<file path="src/rtl/spi_pkg.sv">
`default_nettype none
// ============================================================================
// Module      : spi_pkg
// Description : Shared definitions for the SPI responder: controller state
//               encoding, byte width, default fill byte and SPI mode
//               constants expressed as {CPOL,CPHA}.
// Revision    : 1.0 - initial release
// ============================================================================
package spi_pkg;

  localparam int unsigned BYTE_W = 8;

  // Byte sent when the transmit holding buffer is empty at a load point.
  localparam logic [BYTE_W-1:0] FILL_BYTE_DEFAULT = 8'hFF;

  // SPI modes as {CPOL,CPHA}.
  localparam logic [1:0] MODE0 = 2'b00;
  localparam logic [1:0] MODE1 = 2'b01;
  localparam logic [1:0] MODE2 = 2'b10;
  localparam logic [1:0] MODE3 = 2'b11;

  typedef enum logic [1:0] {
    ST_WAIT_DESEL = 2'd0,
    ST_IDLE       = 2'd1,
    ST_ACTIVE     = 2'd2
  } state_e;

endpackage
`default_nettype wire

</file>
<file path="src/rtl/spi_pin_sync.sv">
`default_nettype none
// ============================================================================
// Module      : spi_pin_sync
// Description : Brings the asynchronous SPI pins SCK, CE and MOSI into the
//               clk domain through SYNC_STAGES flops each, and produces
//               single-cycle SCK rise/fall and CE fall/rise strobes.
// Ports       : clk, rst      - system clock, synchronous active-high reset
//               sck_i/ce_i/mosi_i - raw pins
//               ce_o, mosi_o  - synchronised CE and MOSI levels
//               sck_rise_o / sck_fall_o - synchronised SCK edge strobes
//               ce_fall_o / ce_rise_o   - synchronised CE edge strobes
// Revision    : 1.0 - initial release
// ============================================================================
module spi_pin_sync #(
  parameter int unsigned SYNC_STAGES = 2
) (
  input  logic clk,
  input  logic rst,
  input  logic sck_i,
  input  logic ce_i,
  input  logic mosi_i,
  output logic ce_o,
  output logic mosi_o,
  output logic sck_rise_o,
  output logic sck_fall_o,
  output logic ce_fall_o,
  output logic ce_rise_o
);

  logic [SYNC_STAGES-1:0] sck_q;
  logic [SYNC_STAGES-1:0] ce_q;
  logic [SYNC_STAGES-1:0] mosi_q;
  logic                   sck_prev_q;
  logic                   ce_prev_q;

  logic sck_sync;
  logic ce_sync;

  assign sck_sync = sck_q[SYNC_STAGES-1];
  assign ce_sync  = ce_q[SYNC_STAGES-1];

  // The CE chain resets to "selected" (0): if reset lands in the middle of a
  // frame the controller must keep waiting until the real pin is seen high,
  // rather than trusting a reset value that claims deselection.
  always_ff @(posedge clk) begin
    if (rst) begin
      sck_q      <= '0;
      ce_q       <= '0;
      mosi_q     <= '1;
      sck_prev_q <= 1'b0;
      ce_prev_q  <= 1'b0;
    end else begin
      sck_q      <= {sck_q[SYNC_STAGES-2:0], sck_i};
      ce_q       <= {ce_q[SYNC_STAGES-2:0], ce_i};
      mosi_q     <= {mosi_q[SYNC_STAGES-2:0], mosi_i};
      sck_prev_q <= sck_sync;
      ce_prev_q  <= ce_sync;
    end
  end

  assign ce_o       = ce_sync;
  assign mosi_o     = mosi_q[SYNC_STAGES-1];
  assign sck_rise_o =  sck_sync & ~sck_prev_q;
  assign sck_fall_o = ~sck_sync &  sck_prev_q;
  assign ce_fall_o  = ~ce_sync  &  ce_prev_q;
  assign ce_rise_o  =  ce_sync  & ~ce_prev_q;

endmodule
`default_nettype wire

</file>
<file path="src/rtl/spi_responder.sv">
`default_nettype none
// ============================================================================
// Module      : spi_responder
// Description : SPI slave for all four CPOL/CPHA modes, MSB first. Pins are
//               oversampled in the clk domain. Received bytes are presented
//               on rxData with a one-cycle rxValid strobe; bytes to send are
//               taken from a one-entry holding buffer (txData/txValid/
//               txReady) and FILL_BYTE is sent when that buffer is empty.
// Ports       : clk, rst            - system clock, sync active-high reset
//               SCK, CE, MOSI, MISO - SPI pins (CE active low)
//               CPOL, CPHA          - mode select, static while CE low
//               txData/txValid/txReady - transmit holding buffer handshake
//               rxData/rxValid      - received byte and strobe
//               txUnderrun          - FILL_BYTE substituted at a load point
//               frameErr            - CE rose mid-byte
//               busy                - frame in progress
//               misoOE              - MISO pad enable (only with macro)
// Build option: define SPI_RESPONDER_MISO_OE_EN to add the misoOE output.
// Revision    : 1.0 - initial release
// ============================================================================
module spi_responder
  import spi_pkg::*;
#(
  parameter int unsigned       SYNC_STAGES = 2,
  parameter logic [BYTE_W-1:0] FILL_BYTE   = FILL_BYTE_DEFAULT
) (
  input  logic              clk,
  input  logic              rst,
  input  logic              SCK,
  input  logic              CE,
  input  logic              MOSI,
  output logic              MISO,
  input  logic              CPOL,
  input  logic              CPHA,
  input  logic [BYTE_W-1:0] txData,
  input  logic              txValid,
  output logic              txReady,
  output logic [BYTE_W-1:0] rxData,
  output logic              rxValid,
  output logic              txUnderrun,
  output logic              frameErr,
  output logic              busy
`ifdef SPI_RESPONDER_MISO_OE_EN
  ,
  output logic              misoOE
`endif
);

  // --------------------------------------------------------------------------
  // Pin conditioning
  // --------------------------------------------------------------------------
  logic ce_sync;
  logic mosi_sync;
  logic sck_rise;
  logic sck_fall;
  logic ce_fall;
  logic ce_rise;

  spi_pin_sync #(
    .SYNC_STAGES (SYNC_STAGES)
  ) u_pin_sync (
    .clk        (clk),
    .rst        (rst),
    .sck_i      (SCK),
    .ce_i       (CE),
    .mosi_i     (MOSI),
    .ce_o       (ce_sync),
    .mosi_o     (mosi_sync),
    .sck_rise_o (sck_rise),
    .sck_fall_o (sck_fall),
    .ce_fall_o  (ce_fall),
    .ce_rise_o  (ce_rise)
  );

  // Edges of the normalised clock sckN = sck ^ CPOL.
  logic lead_edge;
  logic trail_edge;
  logic sample_edge;
  logic shift_edge;

  assign lead_edge   = CPOL ? sck_fall : sck_rise;
  assign trail_edge  = CPOL ? sck_rise : sck_fall;
  assign sample_edge = CPHA ? trail_edge : lead_edge;
  assign shift_edge  = CPHA ? lead_edge  : trail_edge;

  // --------------------------------------------------------------------------
  // State
  // --------------------------------------------------------------------------
  state_e            state_q,     state_d;
  logic [2:0]        bit_cnt_q,   bit_cnt_d;
  logic [BYTE_W-1:0] rx_shift_q,  rx_shift_d;
  logic [BYTE_W-1:0] rx_data_q,   rx_data_d;
  logic              rx_valid_q,  rx_valid_d;
  logic [BYTE_W-1:0] tx_buf_q,    tx_buf_d;
  logic              tx_full_q,   tx_full_d;
  logic [BYTE_W-1:0] tx_shift_q,  tx_shift_d;
  logic              miso_q,      miso_d;
  logic              underrun_q,  underrun_d;
  logic              frame_err_q, frame_err_d;

  logic              do_load;

  always_ff @(posedge clk) begin
    if (rst) begin
      state_q     <= ST_WAIT_DESEL;
      bit_cnt_q   <= 3'd0;
      rx_shift_q  <= '0;
      rx_data_q   <= '0;
      rx_valid_q  <= 1'b0;
      tx_buf_q    <= '0;
      tx_full_q   <= 1'b0;
      tx_shift_q  <= '1;
      miso_q      <= 1'b1;
      underrun_q  <= 1'b0;
      frame_err_q <= 1'b0;
    end else begin
      state_q     <= state_d;
      bit_cnt_q   <= bit_cnt_d;
      rx_shift_q  <= rx_shift_d;
      rx_data_q   <= rx_data_d;
      rx_valid_q  <= rx_valid_d;
      tx_buf_q    <= tx_buf_d;
      tx_full_q   <= tx_full_d;
      tx_shift_q  <= tx_shift_d;
      miso_q      <= miso_d;
      underrun_q  <= underrun_d;
      frame_err_q <= frame_err_d;
    end
  end

  always_comb begin
    state_d     = state_q;
    bit_cnt_d   = bit_cnt_q;
    rx_shift_d  = rx_shift_q;
    rx_data_d   = rx_data_q;
    rx_valid_d  = 1'b0;
    tx_buf_d    = tx_buf_q;
    tx_full_d   = tx_full_q;
    tx_shift_d  = tx_shift_q;
    miso_d      = miso_q;
    underrun_d  = 1'b0;
    frame_err_d = 1'b0;
    do_load     = 1'b0;

    case (state_q)
      ST_WAIT_DESEL: begin
        miso_d    = 1'b1;
        bit_cnt_d = 3'd0;
        if (ce_sync) begin
          state_d = ST_IDLE;
        end
      end

      ST_IDLE: begin
        miso_d    = 1'b1;
        bit_cnt_d = 3'd0;
        if (ce_fall) begin
          state_d = ST_ACTIVE;
          // With CPHA=0 the first bit must already be on MISO before the
          // first (sampling) clock edge arrives.
          do_load = ~CPHA;
        end
      end

      ST_ACTIVE: begin
        if (ce_rise) begin
          state_d     = ST_IDLE;
          miso_d      = 1'b1;
          bit_cnt_d   = 3'd0;
          frame_err_d = (bit_cnt_q != 3'd0);
        end else if (sample_edge) begin
          rx_shift_d = {rx_shift_q[BYTE_W-2:0], mosi_sync};
          // 3-bit counter wraps to 0 on the 8th sample.
          bit_cnt_d  = bit_cnt_q + 3'd1;
          if (bit_cnt_q == 3'd7) begin
            rx_data_d  = {rx_shift_q[BYTE_W-2:0], mosi_sync};
            rx_valid_d = 1'b1;
          end
        end else if (shift_edge) begin
          if (bit_cnt_q == 3'd0) begin
            do_load = 1'b1;
          end else begin
            // MISO always shows the MSB of the register after shifting, so
            // the bit presented next is the one just below the current MSB.
            miso_d     = tx_shift_q[BYTE_W-2];
            tx_shift_d = {tx_shift_q[BYTE_W-2:0], 1'b0};
          end
        end
      end

      default: begin
        state_d = ST_WAIT_DESEL;
        miso_d  = 1'b1;
      end
    endcase

    if (do_load) begin
      if (tx_full_q) begin
        tx_shift_d = tx_buf_q;
        miso_d     = tx_buf_q[BYTE_W-1];
        tx_full_d  = 1'b0;
      end else begin
        tx_shift_d = FILL_BYTE;
        miso_d     = FILL_BYTE[BYTE_W-1];
        underrun_d = 1'b1;
      end
    end

    // Buffer accepts only while empty, so this never collides with a load
    // that drains a full buffer. An empty-buffer load in the same cycle
    // still sends FILL_BYTE; the accepted byte waits for the next load.
    if (txValid && !tx_full_q) begin
      tx_buf_d  = txData;
      tx_full_d = 1'b1;
    end
  end

  // --------------------------------------------------------------------------
  // Outputs
  // --------------------------------------------------------------------------
  assign MISO       = miso_q;
  assign txReady    = ~tx_full_q;
  assign rxData     = rx_data_q;
  assign rxValid    = rx_valid_q;
  assign txUnderrun = underrun_q;
  assign frameErr   = frame_err_q;
  assign busy       = (state_q == ST_ACTIVE);

`ifdef SPI_RESPONDER_MISO_OE_EN
  assign misoOE = (state_q == ST_ACTIVE);
`endif

endmodule
`default_nettype wire

</file>
<file path="config.mk">
export PLATFORM = asap7
export DESIGN_NAME = spi_responder
export DESIGN_NICKNAME = d
export VERILOG_FILES = /design/src/rtl/spi_pkg.sv /design/src/rtl/spi_pin_sync.sv /design/src/rtl/spi_responder.sv
export SDC_FILE = /design/constraint.sdc
export NUM_CORES = 1
export LEC_CHECK = 0
export ABC_AREA = 1
export BUFFER_PORTS_ARGS = -buffer_cell BUFx4_ASAP7_75t_R
export CAP_MARGIN = 0
export CORE_MARGIN = 1
export CORE_UTILIZATION = 36
export CORNER = BC
export CTS_CLUSTER_SIZE = 28
export DETAILED_ROUTE_END_ITERATION = 6
export GPL_TIMING_DRIVEN = 0
export PLACE_DENSITY_LB_ADDON = 0.15
export RECOVER_POWER = 25
export SLEW_MARGIN = 20
export SYNTH_ARGS = -nofsm -noshare
export SYNTH_HDL_FRONTEND = slang
export SYNTH_HIERARCHICAL = 1
export SYNTH_MINIMUM_KEEP_SIZE = 0
export SYNTH_SLANG_ARGS = --single-unit
</file>
<file path="constraint.sdc">
# times in ps, capacitances in fF
create_clock -name clk -period 340 [get_ports clk]
set_input_delay 34 -clock clk [delete_from_list [all_inputs] [get_ports clk]]
set_output_delay 34 -clock clk [all_outputs]
set_load 10 [all_outputs]
</file>
==> flow_summary_export.csv, run 1 <==
group,metric,value,unit
min_path,worst_hold_path_type,"in2reg",
timing,slew_headroom,78.96,%
die,floorplan.die_area,144.2,um^2
clock_tree,count_of_instances_resized_after_the_clock_tree_is_built,0,
clock_tree,cts_tree,"done",
logic_synthesis,yosys.cell_types.count,24,
die,top_level_ports,30,
setup_path,worst_r2r_endpoint,"rxData[2]$_SDFFE_PP0P_",
layout,layout-drive-gt1-share,28.89,%
job,max-cap-violations,0,
die,core,96.58,um^2
timing,worst-slew-pin-transition,67.34,ps
clock_tree,htree_num_levels,2,
placed_design,place.port_buffers,27,
setup_path,worstPathMaxFanout,10,
placed_design,place.detailed.instances,379,
grt,overflow,0,
layout,final_net_count,330,
layout,layout.cells.non_filler,387,
logic_synthesis,synth_seq_cells,48,
clock_tree,cts_buffers,5,
detailed_routing,routed-wl-m3,251,um
setup_path,path_class,"reg2reg",
clock_tree,postCtsSetupBuffers,0,
clock_tree,clkSlewWorstSetupHoldPaths,34,ps
setup_path,setup.worst_path.start,"u_pin_sync/ce_q[1]$_SDFF_PP0_",
timing,setup_total_negative_slack,0,ps
detailed_routing,postRouteAntennaNets,0,
die,floorplan.initialDensity,37.33,%
detailed_routing,avgViaCountPerCell,5.656,
grt,grt_pass1_vias,2204,
logic_synthesis,synth_area_leaders,"DFFHQNx1_ASAP7_75t_R 39%, NOR2x1_ASAP7_75t_R 9.7%, AOI21x1_ASAP7_75t_R 8.7%",
clock_tree,clkLatencyLatePin,43,ps
detailed_routing,vias,2189,
setup_path,worstRegToRegCells,9,
detailed_routing,detail_route.iter0.violations,27,
clock_tree,clock_path_buffers,2,
timing,finalSetupViolations,0,
timing,post-route-min-period,234.8,ps
detailed_routing,drtPass1Iterations,2,
logic_synthesis,synth_warnings,33,
timing,layout_worst_path_cycle_share,69.07,%
placed_design,globalplace.congestion,0.5093,
detailed_routing,detailroute.wirelength.m4,25,um
die,row_count,36,
detailed_routing,highest_layer,"M5",
grt,first_pass_grt_wire_length,974,um
layout,cell_area_after_layout,41.47,um^2
logic_synthesis,netlist_area,36.06,um^2
power_and_ir_drop,p_leak,25.34,nW
setup_path,rr_startpoint,"u_pin_sync/ce_q[1]$_SDFF_PP0_",
logic_synthesis,synthesis.area_per_instance,0.1288,um^2
power_and_ir_drop,p_per_area,9936,nW/um^2
timing,timing_hold_violations_final,0,
grt,grt_util_all_layers,5.139,%
die,vertical_die_dimension,12.01,um
timing,worst_clock_skew,4.049,ps
grt,grt_max_degree,17,
logic_synthesis,synth_area_leader_cell,"DFFHQNx1_ASAP7_75t_R",
power_and_ir_drop,power.ir.vdd_worst,3.222,mV
clock_tree,ctsHoldBuffers,0,
layout,syn_to_final_growth,15.00,%
outcome,result_of_the_run,"finished clean",
timing,post_route_hold_slack,3.269,ps
timing,slew_viol_final,0,
placed_design,placed_cell_area,40.91,um^2
clock_tree,cts_num_sinks,48,
setup_path,timing.critical_path.to_type,"register",
layout,insertedDiodeCount,0,
detailed_routing,wirelength,552,um
setup_path,cp.arrival,271,ps
setup_path,timing.reg2reg.setup_slack,105,ps
setup_path,worst-endpoint-required,376,ps
clock_tree,clock-root-buffer,"BUFx2_ASAP7_75t_R",
logic_synthesis,synth_top_cell_area_share,38.82,%
setup_path,setup.worst_path.start_class,"register",
die,die_x,12.01,um
timing,rsz0062_at_grt,"false",
timing,fmax,4.258,GHz
logic_synthesis,sequential_fraction_of_the_synthesis_area,38.82,%
logic_synthesis,synthCells,280,
detailed_routing,post_drt_wl_per_cell,1.426,um
min_path,hold_path_startpoint,"CE",
logic_synthesis,postSynthNetCount,296,
placed_design,hpwl,426.7,um
setup_path,worst_setup_ep,"rxData[2]$_SDFFE_PP0P_",
detailed_routing,remaining_drc_errors,0,
detailed_routing,routedLengthm2,256,um
[worst min-delay path by stage]
stage | to | slack (ps) | cells past startpoint
floorplan | u_pin_sync/ce_q[1]$_SDFF_PP0_ | 33 | 1
global placement | u_pin_sync/ce_q[1]$_SDFF_PP0_ | 33 | 1
detailed placement | u_pin_sync/ce_q[1]$_SDFF_PP0_ | 33 | 1
CTS | u_pin_sync/sck_q[0]$_SDFF_PP0_ | 2 | 3
global route | u_pin_sync/sck_q[0]$_SDFF_PP0_ | 0.6 | 3
finish | u_pin_sync/ce_q[0]$_SDFF_PP0_ | 3 | 3
[power breakdown]
part	switching [W]	internal (W)	leakage, nW	total, W
combinational	0.0000269	0.0000208	17.0	0.0000477
clock	0.0000777	0.0000644	0.821	0.000142
sequential	0.00000452	0.000218	7.47	0.000222
total	0.000109	0.000303	25.3	0.000412
[flip-flops by register name, summed over array words and instances, names as in the netlist]
register               count
MISO                       1
bit_cnt_q                  3
frameErr                   1
rxData                     8
rxValid                    1
rx_shift_q                 7
state_q                    2
txUnderrun                 1
tx_buf_q                   8
tx_full_q                  1
tx_shift_q                 7
u_pin_sync/ce_prev_q       1
u_pin_sync/ce_q            2
u_pin_sync/mosi_q          2
u_pin_sync/sck_prev_q      1
u_pin_sync/sck_q           2
[logic make-up after synthesis]
family / Yosys count / synth area share (%)
buffers and inverters: 55 / 9.098
DFF: 48 / 38.82
AOI/OAI and AO/OA: 68 / 21.31
and+or+nand+nor: 109 / 30.77
[worst max-delay path, cell delays in order, from the launching register on]
cell	delay [ps]
DFFHQNx1_ASAP7_75t_R	54
NOR2x1_ASAP7_75t_R	21
NOR2x2_ASAP7_75t_R	15
AND2x4_ASAP7_75t_R	15
BUFx2_ASAP7_75t_R	31
INVx2_ASAP7_75t_R	17
NOR2x2_ASAP7_75t_R	21
NAND2x2_ASAP7_75t_R	21
NOR2x1_ASAP7_75t_R	11
OA21x2_ASAP7_75t_R	17
[routing by layer]
metal	vias up	track usage, %
M1	947	-
M2	1164	11.88
M3	56	9.742
M4	22	1.683
M5	0	1.880
M6	0	0
M7	-	0
[layout by cell type (no fill, tap or decap), drive strengths merged]
cell type and n:
BUF 42, AO21 8, AND2 11, OAI21 13, OA21 9, OA211 9
NAND3 9, AOI211 2, AOI21 27, NAND2 39, AND3 6, DFFHQN 48
INV 48, NOR2 43, AND4 1
[stage by stage]
step	utilization (%)	power, W	worst slack, ps
final	42.93	0.0004120	105.2
after global routing	42.93	0.0004239	93.32
after CTS	43.39	0.0004174	109.3
after detailed placement	42.36	0.0002791	110.9
after global placement	42.36	0.0002790	110.8
after floorplan	-	0.0002692	128.2
[cell usage after synthesis (all sizes together)]
master / n
AND4: 1
AO21: 8
INV: 46
AND3: 6
AND2: 11
NOR2: 43
OA21: 9
AOI21: 27
BUF: 9
OAI21: 13
NAND3: 9
OA211: 9
NAND2: 39
DFFHQN: 48
AOI211: 2
[layout make-up]
cell class	instances	area [um^2]
sequential	48	14.00
inverter	46	2.158
tap	72	2.100
clock buffer	6	0.8019
timing repair buffer	27	2.639
buffer	9	0.8019
clock inverter	2	0.1895
multi-input combinational	177	18.78
fill	541	55.11
Note: power is estimated with default switching activity, not from simulation.
==> run 2: changes to the inputs <==
==> constraint.sdc (replaced) <==
# times in ps, capacitances in fF
create_clock -name clk -period 210 [get_ports clk]
set_input_delay 21 -clock clk [delete_from_list [all_inputs] [get_ports clk]]
set_output_delay 21 -clock clk [all_outputs]
set_load 10 [all_outputs]
==> run 2 against run 1 <==
Against the previous run:
- fmax increased by 16%
- flip-flop and latch count unchanged
- critical endpoint is now rx_shift_q[0]$_SDFFE_PP0P_
- critical path type unchanged
- power increased by 64%
- routed wire length increased by 4.0%
- clock-buffer cell count unchanged
==> flow_summary_export.csv, run 2 (same netlist as run 1, synthesis figures left out) <==
group,metric,value,unit
timing,layout_worst_path_cycle_share,96.04,%
grt,grt_max_degree,17,
outcome,result_of_the_run,"finished clean",
detailed_routing,postRouteAntennaNets,0,
detailed_routing,avgViaCountPerCell,5.579,
setup_path,path_class,"reg2reg",
layout,multi_input_combinational_cell_area,18.92,um^2
clock_tree,cts_num_sinks,48,
layout,regArea,14.00,um^2
layout,commonest_cells_after_routing_fill_and_taps_aside,"48 x DFFHQNx1_ASAP7_75t_R, 40 x NOR2x1_ASAP7_75t_R, 39 x INVx1_ASAP7_75t_R",
timing,setup_ws,8.323,ps
clock_tree,clkLatencyLatePin,44,ps
die,floorplan.initialDensity,37.33,%
detailed_routing,vias,2282,
detailed_routing,detailroute.wirelength.m4,25,um
power_and_ir_drop,power.ir.vdd_worst,4.775,mV
setup_path,worstPathMaxFanout,7,
timing,finalSetupViolations,0,
layout,syn_to_final_growth,21.03,%
clock_tree,clock-root-buffer,"BUFx2_ASAP7_75t_R",
placed_design,hpwl,427.9,um
clock_tree,clock_path_buffers,2,
layout,insertedDiodeCount,0,
timing,slew_headroom,79.65,%
detailed_routing,drtPass1Iterations,3,
power_and_ir_drop,p_leak,27.75,nW
setup_path,timing.critical_path.to_type,"register",
job,max-cap-violations,0,
clock_tree,cts_tree,"done",
timing,worst_clock_skew,5.411,ps
die,vertical_die_dimension,12.01,um
detailed_routing,routedLengthm2,263,um
power_and_ir_drop,p_per_area,15490,nW/um^2
die,die_x,12.01,um
timing,worst-slew-pin-transition,65.13,ps
timing,slew_viol_final,0,
layout,final_net_count,352,
clock_tree,clkSlewWorstSetupHoldPaths,36,ps
min_path,worst_hold_path_type,"in2reg",
layout,fill_cells,526,
clock_tree,htree_num_levels,2,
die,floorplan.die_area,144.2,um^2
timing,timing_hold_violations_final,0,
grt,first_pass_grt_wire_length,984,um
setup_path,setup.worst_path.start_class,"register",
layout,layout-drive-gt1-share,34.12,%
timing,post_route_hold_slack,1.264,ps
detailed_routing,post_drt_wl_per_cell,1.403,um
detailed_routing,remaining_drc_errors,0,
setup_path,worst-endpoint-required,243,ps
die,row_count,36,
grt,grt_util_all_layers,5.112,%
timing,rsz0062_at_grt,"true",
placed_design,place.port_buffers,27,
detailed_routing,routed-wl-m3,265,um
timing,post-route-min-period,201.7,ps
detailed_routing,wirelength,574,um
detailed_routing,detail_route.iter0.violations,38,
die,top_level_ports,30,
grt,grt_pass1_vias,2272,
die,core,96.58,um^2
setup_path,cp.arrival,235,ps
placed_design,globalplace.congestion,0.5187,
clock_tree,cts_buffers,5,
timing,fmax,4.958,GHz
grt,overflow,0,
layout,layout.cells.most_common,"DFFHQNx1_ASAP7_75t_R",
placed_design,placement.setup.worst_slack,-18.38,ps
==> run 2: cell count changes in the layout (fill, tap and decap cells not counted), sizes merged <==
| cell | before | now |
|---|---|---|
| BUF | 42 | 63 |
| NOR2 | 43 | 44 |
==> run 2: critical path, cell delays in order (launching register included) <==
cell	delay (ps)
DFFHQNx1_ASAP7_75t_R	48
NOR2x1_ASAP7_75t_R	24
INVx2_ASAP7_75t_R	15
NOR2x1_ASAP7_75t_R	14
OAI21x1_ASAP7_75t_R	16
NAND2x2_ASAP7_75t_R	13
NAND2x2_ASAP7_75t_R	17
BUFx3_ASAP7_75t_R	21
OAI21x1_ASAP7_75t_R	10
AOI21x1_ASAP7_75t_R	11
==> run 2: report_power, final <==
group          internal, W  switching [W]
sequential        0.000353     0.00000688
combinational    0.0000389      0.0000458
clock             0.000104       0.000128
total             0.000496       0.000180
==> run 2: path summary, 6_finish.rpt <==
path,from,endpoint,slack [ps],cells past startpoint
max reg2reg,u_pin_sync/sck_q[1]$_SDFF_PP0_,rx_shift_q[0]$_SDFFE_PP0P_,8,9
min reg2reg,u_pin_sync/mosi_q[0]$_SDFF_PP1_,u_pin_sync/mosi_q[1]$_SDFF_PP1_,35,1
max,u_pin_sync/sck_q[1]$_SDFF_PP0_,rx_shift_q[0]$_SDFFE_PP0P_,8,9
min,CE,u_pin_sync/ce_q[0]$_SDFF_PP0_,1,4
==> run 2: metal layers <==
layer  share of wire (%)  GRT usage [%]
M6                     0              0
M5                   3.1          1.375
M7                     0              0
M2                    46          11.79
M4                   4.4          1.738
M3                    46          10.03
==> run 2: area by class of cell <==
type | count | area share (%)
Tap cell | 72 | 4.811
Inverter | 46 | 5.012
Multi-Input combinational cell | 178 | 43.37
Clock inverter | 2 | 0.4343
Clock buffer | 6 | 1.838
Timing Repair Buffer | 48 | 10.19
Buffer | 9 | 2.272
Sequential cell | 48 | 32.07
==> run 2: per-stage QoR <==
step | setup TNS (ps) | std cells | instance area [um^2] | utilization [%] | power, W
after floorplan | 0 | 280 | 36.07 | - | 0.0004359
after global placement | -138.3 | 379 | 40.93 | 42.38 | 0.0004519
after detailed placement | -156.6 | 379 | 40.93 | 42.38 | 0.0004520
after CTS | 0 | 400 | 43.04 | 44.57 | 0.0006774
after global routing | -4.045 | 409 | 43.64 | 45.18 | 0.0006936
final | 0 | 409 | 43.64 | 45.18 | 0.0006761
==> run 2: repair_timing <==
action	in CTS	in global routing
hold buffers	6	7
setup buffers	6	2
setup endpoints to repair	16	21
gates cloned	1	0
pin swaps	6	2
hold endpoints to repair	6	8
gates resized for setup	1	1
==> run 3: changes to the inputs <==
--- a/config.mk
+++ b/config.mk
@@ -15,10 +15,10 @@
 export DETAILED_ROUTE_END_ITERATION = 6
 export GPL_TIMING_DRIVEN = 0
 export PLACE_DENSITY_LB_ADDON = 0.15
-export RECOVER_POWER = 25
 export SLEW_MARGIN = 20
 export SYNTH_ARGS = -nofsm -noshare
 export SYNTH_HDL_FRONTEND = slang
 export SYNTH_HIERARCHICAL = 1
 export SYNTH_MINIMUM_KEEP_SIZE = 0
 export SYNTH_SLANG_ARGS = --single-unit
+export TNS_END_PERCENT = 1
==> run 3 against run 2 <==
Against the previous run:
- clock power barely moved
- global-route usage did not move
- sequential share of layout area fell by 0.11 points
- setup slack barely moved
- clock skew fell by 0.32 ps
- sequential power barely moved
- critical path depth did not move
==> flow_summary_export.csv, run 3 (same netlist as run 1, synthesis figures left out) <==
group,metric,value,unit
outcome,result_of_the_run,"finished clean",
detailed_routing,detail_route.iter0.violations,35,
grt,grt_max_degree,17,
detailed_routing,remaining_drc_errors,0,
placed_design,place.port_buffers,27,
power_and_ir_drop,p_per_area,15460,nW/um^2
setup_path,rr_startpoint,"u_pin_sync/sck_q[1]$_SDFF_PP0_",
setup_path,setup.worst_path.start_class,"register",
detailed_routing,post_drt_wl_per_cell,1.399,um
die,top_level_ports,30,
detailed_routing,drtPass1Iterations,3,
layout,layout-drive-gt1-share,34.42,%
min_path,hold_path_startpoint,"CE",
die,die_x,12.01,um
setup_path,path_class,"reg2reg",
power_and_ir_drop,power.total,0.0006770,W
detailed_routing,vias,2267,
timing,slew_headroom,79.65,%
clock_tree,clock-root-buffer,"BUFx2_ASAP7_75t_R",
min_path,worst_hold_path_type,"in2reg",
clock_tree,htree_num_levels,2,
timing,worst-slew-pin-transition,65.13,ps
layout,layout.cells.most_common,"DFFHQNx1_ASAP7_75t_R",
setup_path,timing.critical_path.to_type,"register",
clock_tree,clkLatencyLatePin,44,ps
timing,timing_hold_violations_final,0,
timing,layout_worst_path_cycle_share,96.06,%
timing,post-route-min-period,201.7,ps
timing,fmax,4.957,GHz
die,floorplan.die_area,144.2,um^2
setup_path,cp.arrival,238,ps
detailed_routing,avgViaCountPerCell,5.543,
grt,grt_util_all_layers,5.112,%
grt,overflow,0,
timing,setup_ws,8.273,ps
grt,grt_pass1_vias,2272,
power_and_ir_drop,p_leak,27.94,nW
timing,slew_viol_final,0,
setup_path,setup.worst_path.start,"u_pin_sync/sck_q[1]$_SDFF_PP0_",
power_and_ir_drop,power.ir.vdd_worst,5.011,mV
clock_tree,clock_path_buffers,2,
placed_design,hpwl,427.9,um
detailed_routing,wirelength,572,um
layout,commonest_cells_after_routing_fill_and_taps_aside,"48 x DFFHQNx1_ASAP7_75t_R, 40 x NOR2x1_ASAP7_75t_R, 38 x INVx1_ASAP7_75t_R",
detailed_routing,postRouteAntennaNets,0,
die,row_count,36,
placed_design,place.detailed.instances,379,
layout,layout.cells.non_filler,409,
layout,syn_to_final_growth,21.43,%
clock_tree,clkSlewWorstSetupHoldPaths,36,ps
clock_tree,cts_num_sinks,48,
timing,rsz0062_at_grt,"true",
timing,post_route_hold_slack,1.253,ps
setup_path,worstPathMaxFanout,5,
layout,final_net_count,352,
job,max-cap-violations,0,
setup_path,worst-endpoint-required,246,ps
timing,finalSetupViolations,0,
layout,insertedDiodeCount,0,
placed_design,globalplace.congestion,0.5187,
clock_tree,cts_tree,"done",
timing,setup_total_negative_slack,0,ps
die,vertical_die_dimension,12.01,um
die,floorplan.initialDensity,37.33,%
setup_path,timing.reg2reg.setup_slack,8,ps
layout,fill_cells,527,
clock_tree,cts_buffers,5,
timing,worst_clock_skew,5.095,ps
grt,first_pass_grt_wire_length,984,um
die,core,96.58,um^2
placed_design,placement.setup.worst_slack,-18.38,ps
run 3: layout make-up:
type / instances / area [um^2] / share of cell area (%)
buffer: 9 / 1.064 / 2.431
clock buffer: 6 / 0.8019 / 1.832
clock inverter: 2 / 0.1895 / 0.4329
inverter: 46 / 2.245 / 5.128
multi-input combinational: 178 / 18.92 / 43.22
sequential: 48 / 14.00 / 31.97
tap: 72 / 2.100 / 4.795
timing repair buffer: 48 / 4.461 / 10.19
run 3: worst paths after layout:
| path | end | cells past startpoint |
|---|---|---|
| worst max-delay path | rxData[5]$_SDFFE_PP0P_ | 9 |
| worst min-delay path | u_pin_sync/ce_q[0]$_SDFF_PP0_ | 4 |
| worst max register to register | rxData[5]$_SDFFE_PP0P_ | 9 |
| worst min register to register | u_pin_sync/mosi_q[1]$_SDFF_PP1_ | 1 |
run 3: worst max-delay path, stage by stage (launching register included):
cell and delay (ps):
DFFHQNx1_ASAP7_75t_R 48, NOR2x1_ASAP7_75t_R 24, INVx2_ASAP7_75t_R 15, NOR2x1_ASAP7_75t_R 14, OAI21x1_ASAP7_75t_R 16, NAND2x2_ASAP7_75t_R 13, NAND2x2_ASAP7_75t_R 17, NOR2x2_ASAP7_75t_R 18
NOR2x1_ASAP7_75t_R 10, OA21x2_ASAP7_75t_R 16
run 3: routing by layer:
layer / routed length [um] / vias to the layer above / part of all wire [%] / GRT usage [%]
M2: 264 / 1191 / 46 / 11.79
M3: 263 / 63 / 46 / 10.03
M4: 26 / 21 / 4.5 / 1.738
M7: 0 / - / 0 / 0
M1: - / 992 / - / -
M5: 18 / 0 / 3.1 / 1.375
M6: 0 / 0 / 0 / 0
run 3: power by group:
group	internal, W	total [W]	switching (W)
clock	0.000104	0.000232	0.000127
combinational	0.0000397	0.0000860	0.0000462
sequential	0.000352	0.000359	0.00000689
run 3: repair_timing:
action,CTS,global route
endpoints found under the hold margin,6,8
setup buffers,6,2
endpoints found under the setup margin,16,21
hold buffers,6,7
resized for setup,1,1
cloned,1,0
pin swaps,6,2
run 3: metrics by stage:
step / cell area, um^2 / util, %
6_report: 43.78 / 45.34
5_1_grt: 43.78 / 45.34
4_1_cts: 43.04 / 44.57
3_5_place_dp: 40.93 / 42.38
3_3_place_gp: 40.93 / 42.38
2_1_floorplan: 36.07 / -
